--- src/rtl/data_peak_accumulate_if.sv ---
// rtl/data_peak_accumulate_if.sv - sample/trigger/result bundle for data_peak_accumulate
// The sample source drives DataIn and the handshakes; the block returns result bytes.
interface data_peak_accumulate_if;
   logic [31:0] DataIn;
   logic        FastTrigger;
   logic        TxEnable;
   logic        DataReady;
   logic        DataValid;
   logic [7:0]  DataOut;

   modport master (
      output DataIn, FastTrigger, TxEnable,
      input  DataReady, DataValid, DataOut
   );

   modport slave (
      input  DataIn, FastTrigger, TxEnable,
      output DataReady, DataValid, DataOut
   );
endinterface

--- src/rtl/data_peak_accumulate.sv ---
// rtl/data_peak_accumulate.sv - 128-sample peak/index/sum capture with 4-byte result readout
// Captures 32 words of four byte lanes, then emits Peak, PeakIdx, Sum[15:8], Sum[7:0].
module data_peak_accumulate (
   input  logic                         DataClk,
   input  logic                         Reset,
   input  logic                         SysClk,
   data_peak_accumulate_if.slave        bus
);
   typedef enum logic [1:0] {IDLE, CAPTURE, SEND} state_t;

   state_t      state;
   state_t      state_nx;
   logic [4:0]  cyc_cnt;
   logic [1:0]  byte_ptr;
   logic [7:0]  peak;
   logic [6:0]  peak_idx;
   logic [15:0] sum;

   logic [7:0]  cand_peak;
   logic [6:0]  cand_idx;
   logic [15:0] cand_sum;
   logic [7:0]  send_byte;
   logic        capture_en;
   logic        emit;

   // SysClk is a reserved pin with no function.
   logic        sys_clk_unused;
   assign sys_clk_unused = SysClk;

   // Lanes are folded oldest-first so a strict compare keeps the lowest index on ties;
   // the first word of a capture seeds the running values instead of the stale ones.
   always_comb begin
      logic [7:0] lane_v;
      cand_peak = peak;
      cand_idx  = peak_idx;
      cand_sum  = (cyc_cnt == 5'd0) ? 16'd0 : sum;
      lane_v    = 8'd0;
      for (int l = 0; l < 4; l++) begin
         lane_v   = bus.DataIn[8*l +: 8];
         cand_sum = cand_sum + 16'(lane_v);
         if ((cyc_cnt == 5'd0 && l == 0) || lane_v > cand_peak) begin
            cand_peak = lane_v;
            cand_idx  = {cyc_cnt, 2'(l)};
         end
      end
   end

   always_comb begin
      case (byte_ptr)
         2'd0:    send_byte = peak;
         2'd1:    send_byte = {1'b0, peak_idx};
         2'd2:    send_byte = sum[15:8];
         default: send_byte = sum[7:0];
      endcase
   end

   always_ff @(posedge DataClk) begin
      if (Reset) state <= IDLE;
      else       state <= state_nx;
   end

   always_comb begin
      state_nx   = state;
      capture_en = 1'b0;
      emit       = 1'b0;
      case (state)
         IDLE: begin
            if (bus.FastTrigger) state_nx = CAPTURE;
         end
         CAPTURE: begin
            capture_en = 1'b1;
            if (cyc_cnt == 5'd31) state_nx = SEND;
         end
         SEND: begin
            emit = bus.TxEnable;
            if (bus.TxEnable && byte_ptr == 2'd3) state_nx = IDLE;
         end
         default: state_nx = IDLE;
      endcase
   end

   always_ff @(posedge DataClk) begin
      if (Reset) begin
         cyc_cnt       <= 5'd0;
         byte_ptr      <= 2'd0;
         peak          <= 8'd0;
         peak_idx      <= 7'd0;
         sum           <= 16'd0;
         bus.DataReady <= 1'b0;
         bus.DataValid <= 1'b0;
         bus.DataOut   <= 8'h00;
      end else begin
         bus.DataValid <= emit;
         if (state == IDLE) begin
            cyc_cnt  <= 5'd0;
            byte_ptr <= 2'd0;
         end
         if (capture_en) begin
            peak     <= cand_peak;
            peak_idx <= cand_idx;
            sum      <= cand_sum;
            cyc_cnt  <= cyc_cnt + 5'd1;
            if (cyc_cnt == 5'd31) bus.DataReady <= 1'b1;
         end
         if (emit) begin
            bus.DataOut <= send_byte;
            byte_ptr    <= byte_ptr + 2'd1;
            if (byte_ptr == 2'd3) bus.DataReady <= 1'b0;
         end
      end
   end
endmodule

--- src/flat_wrapper.sv ---
// flat-port wrapper written by rule: the top's interface ports become plain ports
module data_peak_accumulate_flat 
  (DataClk, Reset, SysClk, bus_DataIn, bus_FastTrigger, bus_TxEnable, bus_DataReady, bus_DataValid, bus_DataOut);
  data_peak_accumulate_if bus_i ();
  input  logic DataClk;
  input  logic Reset;
  input  logic SysClk;
  input wire logic [$bits(bus_i.DataIn)-1:0] bus_DataIn;
  input wire logic [$bits(bus_i.FastTrigger)-1:0] bus_FastTrigger;
  input wire logic [$bits(bus_i.TxEnable)-1:0] bus_TxEnable;
  output wire logic [$bits(bus_i.DataReady)-1:0] bus_DataReady;
  output wire logic [$bits(bus_i.DataValid)-1:0] bus_DataValid;
  output wire logic [$bits(bus_i.DataOut)-1:0] bus_DataOut;
  assign bus_i.DataIn = bus_DataIn;
  assign bus_i.FastTrigger = bus_FastTrigger;
  assign bus_i.TxEnable = bus_TxEnable;
  assign bus_DataReady = bus_i.DataReady;
  assign bus_DataValid = bus_i.DataValid;
  assign bus_DataOut = bus_i.DataOut;
  data_peak_accumulate u_core (.DataClk(DataClk), .Reset(Reset), .SysClk(SysClk), .bus(bus_i));
endmodule
--- config.mk ---
export PLATFORM = ihp-sg13g2
export DESIGN_NAME = data_peak_accumulate_flat
export DESIGN_NICKNAME = d
export VERILOG_FILES = /design/src/rtl/data_peak_accumulate_if.sv /design/src/rtl/data_peak_accumulate.sv /design/src/flat_wrapper.sv
export SDC_FILE = /design/constraint.sdc
export NUM_CORES = 1
export LEC_CHECK = 0
export BUFFER_PORTS_ARGS = -buffer_cell sg13g2_buf_2
export CAP_MARGIN = 20
export CORE_MARGIN = 20
export CORE_UTILIZATION = 50
export CTS_BUF_LIST = sg13g2_buf_2 sg13g2_buf_4 sg13g2_buf_8
export DETAILED_ROUTE_END_ITERATION = 8
export GPL_TIMING_DRIVEN = 0
export PLACE_DENSITY = 0.68
export SYNTH_ARGS = -nofsm -noshare
export SYNTH_HDL_FRONTEND = slang
export SYNTH_SLANG_ARGS = --single-unit
--- constraint.sdc ---
create_clock -name DataClk -period 5.7 [get_ports DataClk]
set_input_delay 0.285 -clock DataClk [delete_from_list [all_inputs] [get_ports DataClk]]
set_output_delay 0.285 -clock DataClk [all_outputs]
set_load 0.005 [all_outputs]
After elaboration in Yosys (flattened, before gate mapping):

Index checks and enable logic that the tools add are counted.

* register bits after elaboration: 50
* latch bits: 0
* RAM bits: 0
* memory bits (read-only): 0
* input bits: 37
* word-level logic and storage cells: 62
* memories: 0

* add/sub/neg operators: 6
* $mul: 0
* divide/modulo/power cells: 0
* $lt $le $gt $ge: 4
* eq/ne operators: 9
* shift operators: 0
* multiplexer cells: 24
* bitwise logic cells: 0
* reductions and logical operators: 10

Operator list (number)
* adder 16 x 8 -> 16 bit: 4
* > comparator 8 bit: 4
* 2-to-1 mux 8 bit: 4
* 2-to-1 mux 7 bit: 4
* one-hot mux 8 bit (3 select lines): 1
* 2-to-1 mux 16 bit: 1
* 2-to-1 mux 2 bit: 5
* 2-to-1 mux 5 bit: 2
* equality test 2 bit (second input constant): 3
* 2-to-1 mux 1 bit: 6
* one-hot mux 2 bit (3 select lines): 1
* adder 5 x 1 -> 5 bit (second input constant): 1
* equality test 5 bit (second input constant): 1
* zero test 5 bit: 1
* equality test 2 x 1 -> 1 bit (second input constant): 2
* zero test 2 bit: 2
* != test 2 x 1 -> 1 bit (second input constant): 2
* nonzero test 2 bit: 2
* nonzero test 4 bit: 1
* AND reduction 3 bit: 1
* adder 2 x 1 -> 2 bit (second input constant): 1
* != test 2 bit (second input constant): 1
* AND reduction 2 bit: 1
* logical AND 1 bit: 1
* logical OR 1 bit: 1

Depth between registers and ports, before layout:

Gate-level depths: netlist (run 1).

* word-level depth: 10
* mapped depth: 28
* gate-level depth less buffers: 19

Least setup slack after synthesis (run 1):

Ideal clock, no wire load.

* path kind: in2reg
* start: in bus_DataIn[6]
* end: reg u_core.peak[4]
* library setup time: 121 ps
* arrival: 3202 ps
* setup slack: 2377 ps
* stages: 26
* cell sequence: buf_8 -> xor2_1 -> nor4_2 -> and4_1 -> buf_4 -> buf_8 -> o21ai_1 -> a221oi_1 -> o21ai_1 -> o21ai_1 -> nand3_1 -> buf_8 -> nand2_2 -> buf_8 -> mux2_1 -> a221oi_1 -> buf_2 -> a21oi_2 -> mux2_1 -> a221oi_1 -> nand2b_1 -> nand3_1 -> buf_4 -> buf_8 -> and2_1 -> or3_1

* word-level cells in the longest chain between the ends: 9

RTL lines
* start, declared: RTL line flat_wrapper.sv:8 `input wire logic [$bits(bus_i.DataIn)-1:0] bus_DataIn;`
* > comparator 8 bit: RTL line data_peak_accumulate.sv:41 `if ((cyc_cnt == 5'd0 && l == 0) || lane_v > cand_peak) begin`
* logical OR 1 bit: RTL line data_peak_accumulate.sv:41
* 2-to-1 mux 8 bit (*): RTL line data_peak_accumulate.sv:41
* > comparator 8 bit: RTL line data_peak_accumulate.sv:41
* 2-to-1 mux 8 bit (*): RTL line data_peak_accumulate.sv:41
* > comparator 8 bit: RTL line data_peak_accumulate.sv:41
* 2-to-1 mux 8 bit (*): RTL line data_peak_accumulate.sv:41
* > comparator 8 bit: RTL line data_peak_accumulate.sv:41
* 2-to-1 mux 8 bit (*): RTL line data_peak_accumulate.sv:41
* end signal, assigned: RTL line data_peak_accumulate.sv:99 `peak <= cand_peak;`
* end, declared: RTL line data_peak_accumulate.sv:15 `logic [7:0] peak;`

Every way passes the cells marked *; elsewhere a longest branch is shown, timed or not.
A chain may end at the register's enable or synchronous reset.

Final worst setup path (run 1):

* start: reg u_core.cyc_cnt[2]
* end: reg u_core.peak[6]

* word-level cells in the longest chain between the ends: 9

RTL lines
* start, declared: RTL line data_peak_accumulate.sv:13 `logic [4:0] cyc_cnt;`
* start signal, assigned: RTL line data_peak_accumulate.sv:102 `cyc_cnt <= cyc_cnt + 5'd1;`
* zero test 5 bit (*): RTL line data_peak_accumulate.sv:41
* logical OR 1 bit (*): RTL line data_peak_accumulate.sv:41
* 2-to-1 mux 8 bit (*): RTL line data_peak_accumulate.sv:41
* > comparator 8 bit: RTL line data_peak_accumulate.sv:41
* 2-to-1 mux 8 bit (*): RTL line data_peak_accumulate.sv:41
* > comparator 8 bit: RTL line data_peak_accumulate.sv:41
* 2-to-1 mux 8 bit (*): RTL line data_peak_accumulate.sv:41
* > comparator 8 bit: RTL line data_peak_accumulate.sv:41
* 2-to-1 mux 8 bit (*): RTL line data_peak_accumulate.sv:41

Marks and branches as above.

==> results_dict.tcl, run 1 <==
set metrics [dict create \
    ant_nets 0 \
    tritoncts "built" \
    min-delay-start "u_core.bus.DataOut[4]" \
    cts_hold_repair.buffers 0 \
    antenna_cells 0 \
    clock_sinks 50 \
    fin_worst_skew_ns 0.00400 \
    synth_cell_type_count 37 \
    antenna_found_initial 0 \
    ys.flop_type "sg13g2_dfrbpq_1" \
    drcViolationCount 0 \
    die_span_y_um 185 \
    worst_setup_path_startpoint "u_core.cyc_cnt[2]" \
    fanout_violations 0 \
    placed_instance_area_um2 11300 \
    timing.fmax_mhz 204 \
    cts_repair_resize_count 0 \
    timing.final.max_slew_violations 0 \
    nFillCells 1154 \
    maxCapViolCount 0 \
    fp.dieW_um 185 \
    hpwl_um 20700 \
    timing.critical_path.from_type "flip-flop" \
    worst_r2r_startpoint "u_core.cyc_cnt[2]" \
    layout_overhead_on_the_synthesized_area_pct 10.2 \
    critical-path-slowest-cell "sg13g2_nor4_2" \
    hold_viol_final 0 \
    leakagePower_nw 588 \
    syn-mean-instance-area_um2 12.4 \
    fraction_of_layout_instances_using_a_drive_strength_above_1_pct 7.45 \
    tightest_slew_ns 0.367 \
    ff2ff_setup_slack_ns 0.80 \
    routabilityCongestion 0.520 \
    report.final.setup_viol 0 \
    routedWlPerCell_um 25.7 \
    ys_top_cells_by_area "sg13g2_dfrbpq_1 (23%), sg13g2_xnor2_1 (7.1%), sg13g2_a21oi_1 (6.8%), sg13g2_nand2_1 (6.7%), sg13g2_o21ai_1 (6.5%)" \
    drt_wirelength_um 24800 \
    clk_pin_slew_ns 0.03 \
    nWellTaps 0 \
    yosys_warnings 1 \
    synthTopCellsByCount "sg13g2_nand2_1 (97), sg13g2_nor2_1 (84), sg13g2_a21oi_1 (78), sg13g2_o21ai_1 (75)" \
    initial_utilization_pct 51.9 \
    track_usage_pct 9.83 \
    stdcell_count 966 \
    detail_route.first_pass.iterations 5 \
    power.ir.vdd_worst_mv 2.50 \
    drt_iter0_markers 413 \
    max_transition_margin_pct 85.4 \
    row_count 37 \
    outcome "complete, no violations" \
    req_time_crit_path_ns 5.75 \
    core_area_um2 20100 \
    post-place-cells 951 \
    worst_ep_arrival_time_ns 4.95 \
    cts-root-buf "sg13g2_buf_8" \
    cts_htree_levels 3 \
    largest_incremental_delay_on_the_critical_path_ns 0.33 \
    synth.top_cell.area_share_pct 23.4 \
    clkLatencyLatePin_ns 0.18 \
    layout.core_utilization_pct 57.2 \
    clockBufferDepth 2 \
    viasPerCell 6.53 \
    synth.cell_area_um2 10500 \
    grt_setup_unrepaired "no" \
    grt_first_pass_wirelength_um 38900 \
    synthDominantAreaCellType "sg13g2_dfrbpq_1" \
    grt_pass1_vias 6000 \
    layout_worst_path_cycle_share_pct 85.9 \
    postSynthCellCount 844 \
    power_per_cell_area_nw_per_um2 99.1 \
    end_kind "flip-flop" \
    detailroute.via_count 6308 \
    grt_max_degree 9 \
    port_buffers 22 \
    layout.nets 999 \
    synth.yosys.seq_area_share_pct 23.4 \
    finalWorstPathRequiredPeriod_ns 4.90 \
    fin_area_um2 11500 \
    setup.worst_path.class "reg2reg" \
    hold_class "reg2reg" \
    path_common_cell "sg13g2_buf_1" \
    critical_path.max_fanout 8 \
    cts_setup_buffers 0 \
    die-area_um2 34100 \
    fin_tns_setup_ns 0 \
    floorplan.io_pins 47 \
    grt.overflow.total 0 \
    numCtsBuffers 9 \
    post-synth-top-count-cell "sg13g2_nand2_1" \
    ys_seq_elements 50 \
]
## report_power, final
group	total (mW)	internal (mW)	switching, mW
Sequential	0.521	0.507	0.0133
Combinational	0.409	0.174	0.235
Clock	0.212	0.119	0.0918
Total	1.14	0.801	0.340
## worst max-delay path, delay by kind of cell, from the launching register on
kind	cells	cell delay, ns
and+or+nand+nor	9	1.40
AOI/OAI and AO/OA	9	1.19
muxes	1	0.24
buffers and inverters	14	1.80
DFF	1	0.18
## cells by family (layout without fill, tap and decap cells)
family / count (synthesis) / after routing / synth area share (%)
AOI/OAI and AO/OA: 202 / 202 / 19.2
DFF: 50 / 50 / 23.4
xor gates and xnor gates: 67 / 67 / 9.30
buffers and inverters: 123 / 196 / 9.75
muxes: 30 / 30 / 6.54
and+or+nand+nor: 371 / 371 / 31.7
other: 1 / 50 / 0.0694
## worst paths after layout
kind	depth (start not counted)	end
hold / removal	2	u_core.bus.DataOut[4]
setup reg to reg	33	u_core.peak[6]
hold reg to reg	2	u_core.bus.DataOut[4]
setup / recovery	33	u_core.peak[6]
## layout make-up
| class | instances | area (µm²) | area share [%] |
|---|---|---|---|
| tie cells | 50 | 363 | 3.15 |
| flip-flops and latches | 50 | 2450 | 21.3 |
| multi-input cells | 670 | 6980 | 60.6 |
| repair buffers | 58 | 461 | 4.00 |
| clock inverters | 6 | 32.7 | 0.284 |
| clock buffers | 9 | 212 | 1.84 |
| inverters | 43 | 236 | 2.05 |
| plain buffers | 80 | 784 | 6.81 |
## cells in the final DEF (no fill, tap or decap), drive strengths merged, types with 8 or more instances in the layout
cell and n:
nand2b 21, nor2 86, nand4 16, nor4 8, tiehi 50, nand3 28
buf 147, o21ai 75, and2 13, xor2 16, and4 8, a22oi 16
dfrbpq 50, nand3b 14, a21oi 79, nor2b 26, mux2 23, xnor2 51
inv 49, a221oi 15, nand2 100, nor3 27, a21o 17
## state kept, by name (all words and copies together) (netlist names)
name,cells
u_core.bus.DataOut,8
u_core.bus.DataReady,1
u_core.bus.DataValid,1
u_core.byte_ptr,2
u_core.cyc_cnt,5
u_core.peak,8
u_core.peak_idx,7
u_core.state,2
u_core.sum,16
## metal layers
layer   track usage, %  up-vias  wire (µm)
Metal2            26.0     2868      12800
Metal1               -     3137          -
Metal5               0        -          0
Metal3            13.9      303      10100
Metal4            1.04        0       1950
## per-stage QoR
stage	hold WS (ns)	power, mW	worst slack (ns)
2_1_floorplan	0.282	0.836	2.38
3_3_place_gp	0.285	0.905	1.75
3_5_place_dp	0.291	0.929	0.736
4_1_cts	0.288	1.14	0.887
5_1_grt	0.292	1.20	0.536
6_report	0.297	1.14	0.805
Power figures use the tool's default switching activity.
==> run 2: changes to the inputs <==
ABC_AREA = 1   (was not set)
PLACE_DENSITY = 0.69   (was 0.68)
==> run 2 against run 1 <==
Effect of this change: flip-flop and latch count stayed put; combinational power is 6.1% lower; register-to-register slack better by 0.09 ns; sequential power is 1% lower; clock skew is 0.0054 ns higher; sequential share of layout area is 4.6 points higher; maximum frequency is 1.8% higher; first-iteration DRC count is 51% lower.
==> results_dict.tcl, run 2 <==
set metrics [dict create \
    outcome "complete, no violations" \
    detailroute.via_count 4658 \
    clk_pin_slew_ns 0.06 \
    numCtsBuffers 9 \
    synth.cell_area_um2 8430 \
    synthDominantAreaCellType "sg13g2_dfrbpq_1" \
    viasPerCell 5.46 \
    syn-mean-instance-area_um2 11.6 \
    initial_utilization_pct 52.2 \
    maxCapViolCount 0 \
    largest_register "u_core.sum" \
    layout.nets 886 \
    cts-root-buf "sg13g2_buf_4" \
    cts_repair_resize_count 0 \
    die_span_y_um 170 \
    drt_wirelength_um 18700 \
    power.ir.vdd_worst_mv 2.23 \
    fraction_of_layout_instances_using_a_drive_strength_above_1_pct 12.2 \
    ys_top_cells_by_area "sg13g2_dfrbpq_1 (29%), sg13g2_nand2_1 (13%), sg13g2_xnor2_1 (8.3%), sg13g2_nor2_1 (7.3%), sg13g2_a21oi_1 (7.0%)" \
    fin_tns_setup_ns 0 \
    core_area_um2 16200 \
    grt.overflow.total 0 \
    synth_cell_type_count 31 \
    critical_path.max_fanout 8 \
    nFillCells 981 \
    layout_overhead_on_the_synthesized_area_pct 12.5 \
    tightest_slew_ns 0.333 \
    critical-path-slowest-cell "sg13g2_o21ai_1" \
    ys.flop_type "sg13g2_dfrbpq_1" \
    antenna_found_initial 0 \
    post-synth-top-count-cell "sg13g2_nand2_1" \
    detail_route.first_pass.iterations 4 \
    layout.core_utilization_pct 58.7 \
    clock_sinks 50 \
    setup.worst_path.class "reg2reg" \
    hold_class "in2reg" \
    final_common_cell "sg13g2_nand2_1" \
    synth.top_cell.area_share_pct 29.1 \
    routedWlPerCell_um 21.9 \
    cts_setup_buffers 0 \
    floorplan.io_pins 47 \
    max_transition_margin_pct 86.7 \
    grt_first_pass_wirelength_um 30100 \
    yosys_warnings 1 \
    timing.fmax_mhz 208 \
    antenna_cells 0 \
    synth.yosys.seq_area_share_pct 29.1 \
    timing.final.max_slew_violations 0 \
    port_buffers 45 \
    leakagePower_nw 445 \
    layout_worst_path_cycle_share_pct 84.4 \
    routabilityCongestion 0.488 \
    timing.critical_path.from_type "flip-flop" \
    clkLatencyLatePin_ns 0.24 \
    ys_seq_elements 50 \
    finalWorstPathRequiredPeriod_ns 4.81 \
    cts_htree_levels 3 \
    most-common-layout-cells "sg13g2_nand2_1 (148), sg13g2_inv_1 (90), sg13g2_nor2_1 (85), sg13g2_a21oi_1 (65), sg13g2_o21ai_1 (53)" \
    grt_setup_unrepaired "no" \
    hold_viol_final 0 \
    end_kind "flip-flop" \
    grt_pass1_vias 4919 \
    largest_register_ff_count 16 \
    path_common_cell "sg13g2_nand2_2" \
    track_usage_pct 9.09 \
    req_time_crit_path_ns 5.82 \
    top_regs "u_core.sum: 16 flops, u_core.bus.DataOut: 8 flops, u_core.peak: 8 flops" \
    cts_hold_repair.buffers 0 \
    regArea_um2 2450 \
    die-area_um2 28900 \
    fp.dieW_um 170 \
    nWellTaps 0 \
    grt_max_degree 9 \
    tritoncts "built" \
    ant_nets 0 \
    row_count 33 \
    synthTopCellsByCount "sg13g2_nand2_1 (148), sg13g2_nor2_1 (85), sg13g2_inv_1 (84), sg13g2_a21oi_1 (65), sg13g2_o21ai_1 (53)" \
    postSynthCellCount 727 \
    power_per_cell_area_nw_per_um2 110 \
    fin_worst_skew_ns 0.00939 \
    clockBufferDepth 2 \
    worst_ep_arrival_time_ns 4.93 \
    multi_input_area_um2 5230 \
    fanout_violations 0 \
    drt_iter0_markers 202 \
    report.final.setup_viol 0 \
    hpwl_um 15700 \
    drcViolationCount 0 \
    largest_incremental_delay_on_the_critical_path_ns 0.28 \
]
[run 2: cell count changes after synthesis, moves of 12 or more]
cell            previous run  this run
sg13g2_nor3_1             25         4
sg13g2_inv_1              42        84
sg13g2_nand3_1            28        51
sg13g2_buf_1              51        13
sg13g2_nand2_2             3        20
sg13g2_buf_2              13         1
sg13g2_a21oi_1            78        65
sg13g2_o21ai_1            75        53
sg13g2_mux2_1             23         0
sg13g2_nand4_1            16         2
sg13g2_a21o_1             17         2
sg13g2_nand2_1            97       148
[run 2: worst paths after layout]
| kind | startpoint | endpoint | slack [ns] | cells after the start |
|---|---|---|---|---|
| max | u_core.peak[5] | u_core.peak_idx[3] | 0.89 | 42 |
| min | Reset | u_core.sum[11] | 0.20 | 2 |
| min reg2reg | u_core.bus.DataReady | u_core.bus.DataReady | 0.31 | 2 |
| max reg2reg | u_core.peak[5] | u_core.peak_idx[3] | 0.89 | 42 |
[run 2: cell type report]
class / count / area share, %
sequential: 50 / 25.8
timing repair buffer: 62 / 5.61
clock buffer: 9 / 1.38
inverter: 90 / 5.36
clock inverter: 6 / 0.344
multi-input combinational: 565 / 55.1
buffer: 21 / 2.54
tie: 50 / 3.83
[run 2: report_power, final]
part / internal [mW] / switching (mW)
logic: 0.159 / 0.225
registers: 0.503 / 0.0131
clock network: 0.0615 / 0.0815
[run 2: stage by stage]
step	area [µm²]	hold slack, ns	worst slack, ns	power (mW)	cells
floorplan	8790	0.286	2.35	0.815	776
global placement	9200	0.299	1.55	0.887	821
detailed placement	9320	0.298	0.797	0.904	838
CTS	9480	0.191	0.877	1.05	853
global route	9480	0.189	0.391	1.11	853
finish	9480	0.203	0.891	1.04	853
[run 2: per-layer routing]
layer / track usage [%] / wire length, µm / vias to the layer above
Metal1: - / - / 2551
Metal2: 21.0 / 9250 / 2038
Metal3: 15.8 / 8890 / 69
Metal4: 0.0957 / 530 / 0
Metal5: 0 / 0 / -
[run 2: cells by family (layout without fill, tap and decap cells)]
group | Yosys count | in the layout | share of synthesized area [%]
AND/OR/NAND/NOR | 367 | 367 | 35.8
AO/OA/AOI/OAI | 134 | 134 | 15.1
buffers and inverters | 111 | 188 | 8.89
XOR/XNOR | 64 | 64 | 11.0
flip-flops | 50 | 50 | 29.1
other | 1 | 50 | 0.0861
[run 2: critical path, delay by kind of cell, from the launching register on]
kind / cells / cell delay, ns
AO/OA/AOI/OAI: 4 / 0.84
AND/OR/NAND/NOR: 26 / 2.20
buffers and inverters: 12 / 1.36
flip-flops: 1 / 0.26
==> run 3: changes to the inputs <==
ABC_AREA = 0   (was 1)
PLACE_DENSITY = 0.68   (was 0.69)
clock period = 4.6 ns   (was 5.7 ns; I/O delays follow)
==> run 3 against run 2 <==
Effect of this change: wire length grew 34%; count of clock-buffer cells in the layout stayed put; via count increased by 37%; die area increased by 18%; clock skew shrank 0.0060 ns; clock power grew 83%; sequential share of layout area is 4.8 points lower; first-iteration DRC count grew 120%; utilization shrank 0.86 points; power increased by 36%; critical endpoint is now u_core.peak_idx[0]; largest cell class unchanged; highest routed layer is now Metal5.
==> results_dict.tcl, run 3 (synthesis results as in run 1) <==
set metrics [dict create \
    outcome "complete, no violations" \
    row_count 37 \
    final_common_cell "sg13g2_nand2_1" \
    leakagePower_nw 581 \
    critical_path_cell_count 32 \
    power.ir.vdd_worst_mv 3.22 \
    timing.fmax_mhz 228 \
    worst_ep_arrival_time_ns 4.44 \
    report.final.setup_viol 0 \
    die_span_y_um 185 \
    layout.nets 1009 \
    fin_area_um2 11600 \
    port_buffers 22 \
    timing.critical_path.from_type "flip-flop" \
    critical_path_buf_inv_count 13 \
    drt_iter0_markers 440 \
    layout_overhead_on_the_synthesized_area_pct 11.3 \
    routabilityCongestion 0.520 \
    floorplan.io_pins 47 \
    fanout_violations 0 \
    clockBufferDepth 2 \
    critical_path.max_fanout 8 \
    most-common-layout-cells "sg13g2_nand2_1 (97), sg13g2_buf_1 (88), sg13g2_nor2_1 (84), sg13g2_a21oi_1 (78), sg13g2_o21ai_1 (75)" \
    grt_max_degree 9 \
    die-area_um2 34100 \
    setup.worst_path.class "reg2reg" \
    core_area_um2 20100 \
    req_time_crit_path_ns 4.65 \
    largest_register_ff_count 16 \
    power_per_cell_area_nw_per_um2 122 \
    antenna_found_initial 0 \
    ff2ff_setup_slack_ns 0.22 \
    maxCapViolCount 0 \
    tritoncts "built" \
    grt_first_pass_wirelength_um 39000 \
    grt_pass1_vias 6020 \
    hpwl_um 20700 \
    grt.overflow.total 0 \
    fin_worst_skew_ns 0.00339 \
    clkLatencyLatePin_ns 0.18 \
    detailroute.via_count 6383 \
    antenna_cells 0 \
    cts_htree_levels 3 \
    initial_utilization_pct 51.9 \
    end_kind "flip-flop" \
    max_transition_margin_pct 85.5 \
    largest_incremental_delay_on_the_critical_path_ns 0.34 \
    ant_nets 0 \
    layout_worst_path_cycle_share_pct 95.3 \
    ff2ff_path_depth 32 \
    placed_instance_area_um2 11300 \
    path_common_cell "sg13g2_buf_2" \
    timing.final.ws_setup_ns 0.216 \
    critical_path.top_delay_family "buffers and inverters" \
    detail_route.first_pass.iterations 5 \
    drt_wirelength_um 25000 \
    nWellTaps 0 \
    numCtsBuffers 9 \
    hold_class "in2reg" \
    layout.core_utilization_pct 57.8 \
    worst_hold_path.num_cells 3 \
    fraction_of_layout_instances_using_a_drive_strength_above_1_pct 8.50 \
    finalWorstPathRequiredPeriod_ns 4.38 \
    hold_viol_final 0 \
    cts-root-buf "sg13g2_buf_8" \
    dp_worst_setup_slack_ns -0.309 \
    routedWlPerCell_um 25.7 \
    viasPerCell 6.54 \
    fp.dieW_um 185 \
    track_usage_pct 9.86 \
    clk_pin_slew_ns 0.03 \
    clock_sinks 50 \
    top_regs "u_core.sum: 16 flops, u_core.bus.DataOut: 8 flops, u_core.peak: 8 flops" \
    drcViolationCount 0 \
    critical-path-slowest-cell "sg13g2_nor4_2" \
    tightest_slew_ns 0.365 \
    timing.final.max_slew_violations 0 \
    largest_register "u_core.sum" \
]
## run 3: power breakdown
part           total [mW]  switching, mW  internal, mW
logic               0.515          0.293         0.221
registers           0.646         0.0170         0.629
clock network       0.262          0.113         0.148
total                1.42          0.424         0.998
## run 3: layout make-up
class | instances | area (µm²)
Multi-Input combinational cell | 670 | 7000
Clock buffer | 9 | 212
Inverter | 43 | 236
Tie cell | 50 | 363
Fill cell | 1150 | 8500
Clock inverter | 6 | 32.7
Sequential cell | 50 | 2450
Timing Repair Buffer | 68 | 561
Buffer | 80 | 784
## run 3: final timing paths
check / startpoint / endpoint
min: bus_FastTrigger / u_core.state[0]
max reg2reg: u_core.cyc_cnt[2] / u_core.peak_idx[0]
min reg2reg: u_core.bus.DataOut[4] / u_core.bus.DataOut[4]
max: u_core.cyc_cnt[2] / u_core.peak_idx[0]
## run 3: per-layer routing
| layer | part of all wire (%) | track usage [%] | up-vias | wire length (µm) |
|---|---|---|---|---|
| Metal1 | - | - | 3158 | - |
| Metal3 | 41 | 13.9 | 295 | 10200 |
| Metal2 | 51 | 26.0 | 2928 | 12800 |
| Metal5 | 0.0040 | 0 | - | 1 |
| Metal4 | 8.5 | 1.07 | 2 | 2120 |
## run 3: worst reg2reg max path, delay by kind of cell (launching register included)
| family | cells | stage delay, ns |
|---|---|---|
| buf+inv | 13 | 1.37 |
| simple gates | 9 | 1.31 |
| compound gates | 8 | 1.09 |
| mux | 2 | 0.30 |
| flops | 1 | 0.18 |
## run 3: repair_timing
item / 4_1_cts / 5_1_grt
hold buffers: 0 / 0
gates resized for setup: 2 / 9
endpoints found under the setup margin: 14 / 14
pin swaps: 3 / 11
setup buffers: 3 / 7
## run 3: through the flow
| stage | std cells | setup TNS, ns | power, mW | hold slack, ns |
|---|---|---|---|---|
| detailed placement | 951 | -3.00 | 1.15 | 0.291 |
| CTS | 969 | 0 | 1.41 | 0.233 |
| floorplan | 893 | 0 | 1.04 | 0.282 |
| finish | 976 | 0 | 1.42 | 0.243 |
| global route | 976 | -0.00846 | 1.50 | 0.237 |
| global placement | 915 | 0 | 1.12 | 0.285 |
